==> src/rtl/counter_pkg.sv <==
// counter_pkg
// Shared definitions for the parametrised up/down modulo counter.
//   - dir_e       : direction encoding (UP=1, DOWN=0), matches the u_d pin.
//   - CLAMP_W     : fixed working width of the clamp helper. It covers
//                   WIDTH up to 32 plus one guard bit.
//   - MOD_EXTRA   : extra bits added to WIDTH for the modulus/arithmetic width.
//   - mod_width() : WIDTH+1. Wide enough to hold MAX+1 and count+s without loss.
//   - clamp()     : min(value, limit) on CLAMP_W-bit unsigned operands.
// Optional feature macro used by the counter files: COUNTER_UPDN_SAT_EN.
package counter_pkg;

    typedef enum logic {
        DOWN = 1'b0,
        UP   = 1'b1
    } dir_e;

    localparam int CLAMP_W   = 33;
    localparam int MOD_EXTRA = 1;

    function automatic int mod_width(input int width);
        return width + MOD_EXTRA;
    endfunction

    function automatic logic [CLAMP_W-1:0] clamp(
        input logic [CLAMP_W-1:0] value,
        input logic [CLAMP_W-1:0] limit
    );
        return (value > limit) ? limit : value;
    endfunction

endpackage

==> src/rtl/counter_updown_next.sv <==
// counter_updown_next
// Purely combinational next-value calculator for the modulo up/down counter.
// It computes the candidate value for an enabled edge and flags a boundary
// event (wrap, or clamp in saturating mode).
// Ports:
//   count    in  WIDTH  current registered value (always within 0..MAX)
//   s        in  WIDTH  effective step, already limited to MAX
//   u_d      in  1      1 = up, 0 = down
//   sat      in  1      saturate instead of wrap (only with COUNTER_UPDN_SAT_EN)
//   next     out WIDTH  value to register on an enabled edge
//   boundary out 1      wrap/clamp happened on this step
// Optional feature macro: COUNTER_UPDN_SAT_EN.
module counter_updown_next
    import counter_pkg::*;
#(
    parameter int              WIDTH = 8,
    parameter longint unsigned MAX   = (64'd1 << WIDTH) - 64'd1
) (
    input  logic [WIDTH-1:0] count,
    input  logic [WIDTH-1:0] s,
    input  logic             u_d,
`ifdef COUNTER_UPDN_SAT_EN
    input  logic             sat,
`endif
    output logic [WIDTH-1:0] next,
    output logic             boundary
);

    localparam int           MW    = mod_width(WIDTH);
    localparam logic [MW-1:0] MAX_V = MW'(MAX);
    localparam logic [MW-1:0] MOD_V = MAX_V + MW'(1);

    logic [MW-1:0] count_x;
    logic [MW-1:0] s_x;
    logic [MW-1:0] sum;
    logic [MW-1:0] nx;

    always_comb begin
        count_x  = {1'b0, count};
        s_x      = {1'b0, s};
        sum      = count_x + s_x;
        nx       = count_x;
        boundary = 1'b0;

        if (dir_e'(u_d) == UP) begin
            if (sum <= MAX_V) begin
                nx = sum;
            end else begin
                // sum >= MOD here, so the subtraction cannot underflow
                boundary = 1'b1;
                nx       = sum - MOD_V;
`ifdef COUNTER_UPDN_SAT_EN
                if (sat) nx = MAX_V;
`endif
            end
        end else begin
            if (count_x >= s_x) begin
                nx = count_x - s_x;
            end else begin
                // count+MOD-s computed as MOD-(s-count) so that no
                // intermediate ever exceeds MW bits
                boundary = 1'b1;
                nx       = MOD_V - (s_x - count_x);
`ifdef COUNTER_UPDN_SAT_EN
                if (sat) nx = '0;
`endif
            end
        end

        next = WIDTH'(nx);
    end

endmodule

==> src/rtl/counter_updown_mod.sv <==
// counter_updown_mod
// Parametrised up/down modulo counter with synchronous load, clock enable,
// programmable step and a registered one-cycle boundary-event pulse.
// Ports:
//   clk     in  1       clock, rising edge
//   rst     in  1       synchronous reset, active high
//   en      in  1       count enable
//   load    in  1       synchronous load of data (clamped to MAX)
//   u_d     in  1       1 = count up, 0 = count down
//   data    in  WIDTH   load value
//   step    in  STEP_W  step magnitude (limited to MAX)
//   sat     in  1       saturate mode (only with COUNTER_UPDN_SAT_EN)
//   count   out WIDTH   registered count, range 0..MAX
//   evt     out 1       previous update wrapped or clamped
//   at_max  out 1       count == MAX (combinational)
//   at_zero out 1       count == 0   (combinational)
// Optional feature macro: COUNTER_UPDN_SAT_EN adds the sat port and the
// saturating behaviour. Without it the counter always wraps.
module counter_updown_mod
    import counter_pkg::*;
#(
    parameter int              WIDTH  = 8,
    parameter longint unsigned MAX    = (64'd1 << WIDTH) - 64'd1,
    parameter int              STEP_W = 4
) (
    input  logic              clk,
    input  logic              rst,
    input  logic              en,
    input  logic              load,
    input  logic              u_d,
    input  logic [WIDTH-1:0]  data,
    input  logic [STEP_W-1:0] step,
`ifdef COUNTER_UPDN_SAT_EN
    input  logic              sat,
`endif
    output logic [WIDTH-1:0]  count,
    output logic              evt,
    output logic              at_max,
    output logic              at_zero
);

    localparam int            MW    = mod_width(WIDTH);
    localparam logic [MW-1:0] MAX_V = MW'(MAX);

    logic [WIDTH-1:0] s_eff;
    logic [WIDTH-1:0] load_val;
    logic [WIDTH-1:0] next;
    logic             boundary;

    // Step and load are limited, never wrapped, so count stays within 0..MAX
    assign s_eff    = WIDTH'(clamp(CLAMP_W'(step), CLAMP_W'(MAX_V)));
    assign load_val = WIDTH'(clamp(CLAMP_W'(data), CLAMP_W'(MAX_V)));

    counter_updown_next #(
        .WIDTH (WIDTH),
        .MAX   (MAX)
    ) u_next (
        .count    (count),
        .s        (s_eff),
        .u_d      (u_d),
`ifdef COUNTER_UPDN_SAT_EN
        .sat      (sat),
`endif
        .next     (next),
        .boundary (boundary)
    );

    // Priority: reset, load, enable, hold. evt is cleared on every edge
    // that does not itself wrap or clamp, so it is a one-cycle pulse.
    always_ff @(posedge clk) begin
        if (rst) begin
            count <= '0;
            evt   <= 1'b0;
        end else if (load) begin
            count <= load_val;
            evt   <= 1'b0;
        end else if (en) begin
            count <= next;
            evt   <= boundary;
        end else begin
            evt   <= 1'b0;
        end
    end

    assign at_max  = ({1'b0, count} == MAX_V);
    assign at_zero = (count == '0);

endmodule

==> config.mk <==
export PLATFORM = ihp-sg13g2
export DESIGN_NAME = counter_updown_mod
export DESIGN_NICKNAME = d
export VERILOG_FILES = /design/src/rtl/counter_pkg.sv /design/src/rtl/counter_updown_next.sv /design/src/rtl/counter_updown_mod.sv
export SDC_FILE = /design/constraint.sdc
export NUM_CORES = 1
export LEC_CHECK = 0
export BUFFER_PORTS_ARGS = -buffer_cell sg13g2_buf_2
export CORE_UTILIZATION = 55
export CTS_BUF_LIST = sg13g2_buf_8
export DETAILED_ROUTE_END_ITERATION = 7
export GPL_ROUTABILITY_DRIVEN = 1
export GPL_TIMING_DRIVEN = 0
export PLACE_DENSITY_LB_ADDON = 0.08
export SLEW_MARGIN = 20
export SYNTH_ARGS = -nofsm -noshare
export SYNTH_HDL_FRONTEND = slang
export SYNTH_HIERARCHICAL = 1
export SYNTH_SLANG_ARGS = --single-unit
==> constraint.sdc <==
create_clock -name clk -period 1.91 [get_ports clk]
set_clock_uncertainty 0.05 [all_clocks]
set_input_delay 0.0955 -clock clk [delete_from_list [all_inputs] [get_ports clk]]
set_output_delay 0.0955 -clock clk [all_outputs]
set_load 0.05 [all_outputs]
==> results of run 1 <==
## worst max-delay path, cell delays in order, from the launching register on
cell and delay [ns]:
dfrbpq_2 0.19, buf_8 0.08, nand2b_2 0.11, a221oi_1 0.21
a221oi_1 0.15, a221oi_1 0.21, buf_2 0.13, o21ai_1 0.07
a22oi_1 0.11, xnor2_1 0.09, mux2_1 0.13, o21ai_1 0.10
nor2_1 0.05
## worst max-delay path by stage
stage / end / slack, ns / start / cells past startpoint
finish: count[7]$_SDFFE_PP0P_ / 0.1 / count[0]$_SDFFE_PP0P_ / 12
global route: count[7]$_SDFFE_PP0P_ / -0.04 / count[0]$_SDFFE_PP0P_ / 12
CTS: count[7]$_SDFFE_PP0P_ / 0.07 / count[0]$_SDFFE_PP0P_ / 12
detailed placement: count[7]$_SDFFE_PP0P_ / -0.11 / count[0]$_SDFFE_PP0P_ / 11
floorplan: count[6]$_SDFFE_PP0P_ / 0.03 / count[0]$_SDFFE_PP0P_ / 11
global placement: count[6]$_SDFFE_PP0P_ / -0.10 / count[0]$_SDFFE_PP0P_ / 11
## per-layer routing
layer / GRT usage (%) / wire length [µm]
Metal2: 18.4 / 2740
Metal3: 9.71 / 2150
Metal4: 0 / 181
Metal5: 0 / 0
## sequential cells by signal (all words and copies together) (netlist names)
signal and count:
count 8, evt 1
## synthesized netlist by cell type, drive strengths merged (5+ instances only)
| library cell | count | share of area, % |
|---|---|---|
| a21oi | 13 | 5.2 |
| a221oi | 8 | 4.8 |
| a22oi | 5 | 2.3 |
| and2 | 7 | 2.7 |
| buf | 11 | 6.6 |
| dfrbpq | 9 | 18 |
| inv | 12 | 2.7 |
| mux2 | 8 | 6.1 |
| nand2 | 18 | 5.5 |
| nand2b | 15 | 5.9 |
| nand3 | 5 | 1.9 |
| nand4 | 5 | 2.3 |
| nor2 | 23 | 7.0 |
| nor3 | 5 | 1.9 |
| nor4 | 6 | 2.7 |
| o21ai | 20 | 7.6 |
| xnor2 | 7 | 4.2 |
| xor2 | 6 | 3.6 |
## cell type report
| class | count | area (µm²) |
|---|---|---|
| Buffer | 11 | 158 |
| Clock inverter | 1 | 5.44 |
| Tie cell | 34 | 247 |
| Clock buffer | 3 | 70.8 |
| Multi-Input combinational cell | 166 | 1740 |
| Sequential cell | 9 | 443 |
| Inverter | 12 | 65.3 |
| Fill cell | 222 | 1090 |
| Timing Repair Buffer | 45 | 381 |
## cell families (layout without fill, tap and decap cells)
family / count (synthesis) / after routing
buffers and inverters: 23 / 72
AO/OA/AOI/OAI: 47 / 47
XOR/XNOR: 13 / 13
multiplexers: 9 / 9
other: 2 / 34
AND/OR/NAND/NOR: 97 / 97
flip-flops: 9 / 9
## cell usage in the layout, fill, tap and decap left out, types with 6 or more instances in the layout
cell type	synthesis	final
nor2_1	23	23
nand2b_1	14	14
o21ai_1	20	20
buf_1	7	25
tielo	1	25
mux2_1	8	8
inv_1	12	13
nand2_1	18	18
xor2_1	6	6
a221oi_1	8	8
xnor2_1	7	7
dfrbpq_1	9	8
buf_2	0	26
and2_1	7	7
a21oi_1	12	11
tiehi	1	9
## where the power goes
group,internal [mW],switching [mW]
clock,0.117,0.0451
combinational,0.140,0.184
sequential,0.275,0.00999
total,0.532,0.239
## timing repair
| action | 4_1_cts | 5_1_grt |
|---|---|---|
| setup buffers | 3 | 6 |
| gates resized for setup | 0 | 7 |
| setup endpoints to repair | 3 | 4 |
| cloned | 0 | 0 |
| pin swaps | 2 | 5 |
## metrics by stage
step / utilization, % / power, mW
CTS: 72.3 / 0.757
global placement: 67.8 / 0.576
detailed placement: 69.9 / 0.587
finish: 74.0 / 0.772
global route: 74.0 / 0.815
floorplan: - / 0.514
==> metrics, run 1 <==
outcome completed; Area growth, synth to finish 29.7%; final hold viol count 0; dpl cell area 2930 µm²; Clock transition at path regs 0.02 ns; initial antenna violation count 0; period utilization 95.0%; XOR/XNOR share of the synthesized area 7.88%; GP Congestion 0.497; DR pass1 iterations 4; die area 10200 µm²; Global Route Usage Sum 6.73%; CTS HTree Levels 1; Setup-failing EPs final 0; CTS Buffer Depth 2; Die Span Y 101 µm; R2R Path Start count[0]$_SDFFE_PP0P_; synth unique cells 32; FF-to-FF End count[7]$_SDFFE_PP0P_; syn_area_per_cell 12.0 µm²; Hold WS 0.0619 ns; multiplexer area fraction after synthesis 7.65%; vias per inst 5.43; Crit. End Element flip-flop; vias in the first global route 1427; complex-gate fraction of the synthesized area 20.4%; DRC viols 0; cell depth of the worst hold path 2; Skew-Pair Late Insertion Delay 0.12 ns; crit path DAT 1.76 ns; fin cells 281; setup ws final 0.0953 ns; hold worst-path end count[4]$_SDFFE_PP0P_; CP Launch Type flip-flop; R2R cell count 12; Root Driver buf_8; post-route cell area 3110 µm²; worst slew pin tran 0.219 ns; Max Clk Rate 0.551 GHz; Core ar. 4190 µm²; max-fanout violation count 0; Ports 28; Crit Path Category reg2reg; DP Worst Slack -0.114 ns; fraction of layout cells with a size suffix above 1 14.2%; max_slew headroom 91.3%; Final Net Count 299; hold_sp rst; placed cell count 268; drt first-iter violations 96; Slew Limit Fails 0; tap cells 0; Fin Setup TNS 0 ns; Routed WL per cell 18.1 µm; setup slack, reg-to-reg 0.1 ns; row count 17; Seq cells post-synth 9; register area share after synthesis 18.4%; # clock sinks 9; worst path required time 1.86 ns; simple-gate portion of the synthesized area 35.8%; number of port buffers 24; detailed-route via count 1525; first-pass GRT wire length 8160 µm; worst vdd ir 4080 µV; netlist area before placement 2400 µm²; Cells after Synth 200; DP HPWL 4080 µm; CTS tree built; final WL 5080 µm; starting density of the core 57.1%; maximum net fanout on the critical path 8; Num CTS Buffers 3; aggregate global routing overflow 0; largest net degree at the start of global routing 9; die width 101 µm; Synth Flop Type dfrbpq_1; Hold Buf Count CTS 0; largest family of logic cells by synthesized area simple AND/OR/NAND/NOR gates; number of max-cap violations 0; min-delay worst type in2reg; minimum clock period 1.81 ns; pwr dens 248 nW/µm²; Antenna Cells 0; Leak 82.9 nW; Detail Route Antenna Nets 0; synth warn 4
No activity file was read; power rests on OpenSTA's default activity.
==> run 2: changes to the inputs <==
--- a/config.mk
+++ b/config.mk
@@ -5,8 +5,11 @@
 export SDC_FILE = /design/constraint.sdc
 export NUM_CORES = 1
 export LEC_CHECK = 0
-export BUFFER_PORTS_ARGS = -buffer_cell sg13g2_buf_2
-export CORE_UTILIZATION = 55
+export BUFFER_PORTS_ARGS = -buffer_cell sg13g2_buf_4
+export CELL_PAD_IN_SITES_DETAIL_PLACEMENT = 1
+export CELL_PAD_IN_SITES_GLOBAL_PLACEMENT = 2
+export CORE_ASPECT_RATIO = 1.75
+export CORE_UTILIZATION = 35
 export CTS_BUF_LIST = sg13g2_buf_8
 export DETAILED_ROUTE_END_ITERATION = 7
 export GPL_ROUTABILITY_DRIVEN = 1
==> metrics, run 2 (synthesized netlist as in run 1, its figures left out) <==
outcome completed; cells along the critical path buf_2 -> nor2b_1 -> nor2_1 -> a221oi_1 -> a221oi_1 -> buf_2 -> o21ai_1 -> a22oi_1 -> xnor2_1 -> mux2_1 -> o21ai_1 -> nor2_1; Global Route Usage Sum 6.34% (-0.39 points); vias per inst 5.47 (+0.83%); minimum clock period 1.84 ns (+0.0250 ns); RSZ-0062 raised after global routing yes; Antenna Cells 0 (unchanged); final WL 6190 µm (+22%); CP max-delay cell dfrbpq_1; max_slew headroom 90.6% (-0.65 points); Largest regs count: 8 flops, evt: 1 flops; fin util 50.1% (-24 points); min-delay worst type in2reg; Num CTS Buffers 3 (unchanged); DP Worst Slack -0.239 ns (-0.125 ns); largest register by flop count count; number of port buffers 24 (unchanged); Crit. End Element flip-flop; worst slew pin tran 0.235 ns (+0.0162 ns); Detail Route Antenna Nets 0 (unchanged); Core ar. 6550 µm² (+56%); worst path required time 1.86 ns (about the same); Hold Buf Count CTS 0 (unchanged); Slew Limit Fails 0 (unchanged); Ports 28 (unchanged); number of max-cap violations 0 (unchanged); crit path DAT 1.79 ns (+0.03 ns); Top delay family on crit path compound AO/OA/AOI/OAI gates; tap cells 0 (unchanged); initial antenna violation count 0 (unchanged); DRC viols 0 (unchanged); total chip power 0.806 mW (+4.5%); DP HPWL 4990 µm (+22%); Max stage delay on crit path 0.26 ns (+0.05 ns); # clock sinks 9 (unchanged); Leak 192 nW (+130%); Routed WL per cell 21.6 µm (+20%); row count 28 (+11); max-fanout violation count 0 (unchanged); vias in the first global route 1494 (+4.7%); Area growth, synth to finish 37.0%; Root Driver buf_8; Psw 0.256 mW (+6.8%); Fin Setup TNS 0 ns (unchanged); DR pass1 iterations 4 (unchanged); Max Clk Rate 0.544 GHz (-1.4%); starting density of the core 36.5% (-21 points); sequential share of power 35.8% (-1.2 points); final hold viol count 0 (unchanged); commonest non-fill, non-tap cell in the layout buf_1; period utilization 96.3% (+1.3 points); maximum net fanout on the critical path 8 (unchanged); combinational power share 42.9% (+0.9 points); Crit path buffers/inverters 2 (unchanged); Clock Power Share 21.3% (+0.3 points); max FFs per register 8 (unchanged); largest net degree at the start of global routing 9 (unchanged); Setup-failing EPs final 0 (unchanged); detailed-route via count 1565 (+2.6%); GP Congestion 0.501 (+0.70%); commonest non-fill, non-tap cells in the layout buf_1, buf_4, tielo; Crit Path Category reg2reg; drt first-iter violations 115 (+20%); pwr dens 246 nW/µm² (-1.1%); CTS Buffer Depth 2 (unchanged); CTS HTree Levels 1 (unchanged); Hold WS 0.0512 ns (-0.0107 ns); worst vdd ir 2960 µV (-28%); total internal power 0.550 mW (+3.4%); first-pass GRT wire length 9830 µm (+20%); setup ws final 0.0703 ns (-0.0250 ns); aggregate global routing overflow 0 (unchanged); Sw Share 31.7% (+0.70 points); Clock transition at path regs 0.03 ns (about the same); die area 14100 µm² (+38%); CTS tree built; Final Net Count 304 (+1.7%); Die Span Y 144 µm (+43%); CP Launch Type flip-flop; Skew-Pair Late Insertion Delay 0.12 ns (about the same); die width 97.5 µm (-3.4%); fraction of layout cells with a size suffix above 1 14.7% (+0.45 points)
-- run 2: power groups by stage --
stage | Combinational, mW | Clock, mW | Sequential [mW]
final | 0.346 | 0.172 | 0.288
after global routing | 0.384 | 0.183 | 0.290
after CTS | 0.333 | 0.175 | 0.286
after detailed placement | 0.324 | 0 | 0.288
after global placement | 0.303 | 0 | 0.300
after floorplan | 0.197 | 0 | 0.318
-- run 2: path summary, 6_finish.rpt --
| path | startpoint | end | slack (ns) | cells after the start |
|---|---|---|---|---|
| setup reg to reg | count[3]$_SDFFE_PP0P_ | count[7]$_SDFFE_PP0P_ | 0.07 | 12 |
| hold reg to reg | count[4]$_SDFFE_PP0P_ | count[4]$_SDFFE_PP0P_ | 0.42 | 3 |
| hold / removal | rst | count[2]$_SDFFE_PP0P_ | 0.05 | 2 |
| setup / recovery | count[3]$_SDFFE_PP0P_ | count[7]$_SDFFE_PP0P_ | 0.07 | 12 |
-- run 2: stage by stage --
step | area (µm²) | std cells
floorplan | 2630 | 232
global placement | 2980 | 256
detailed placement | 3060 | 268
CTS | 3180 | 276
global route | 3280 | 286
finish | 3280 | 286
-- run 2: final cells by class --
| class | instances | area (µm²) |
|---|---|---|
| Fill cell | 512 | 3270 |
| Sequential cell | 9 | 443 |
| Buffer | 10 | 151 |
| Clock inverter | 1 | 5.44 |
| Multi-Input combinational cell | 166 | 1740 |
| Inverter | 12 | 65.3 |
| Tie cell | 34 | 247 |
| Clock buffer | 3 | 70.8 |
| Timing Repair Buffer | 51 | 564 |
-- run 2: what timing repair did --
item,4_1_cts,5_1_grt
hold endpoints to repair,0,0
setup buffers,4,12
pin swaps,3,7
resized for setup,2,6
endpoints found under the setup margin,3,5
-- run 2: routing by layer --
metal	share of wire, %	routed length (µm)	up-vias	track usage [%]
Metal1	-	-	850	-
Metal2	65	4020	695	19.7
Metal3	34	2080	20	7.07
Metal4	1.3	81	0	0
Metal5	0	0	-	0
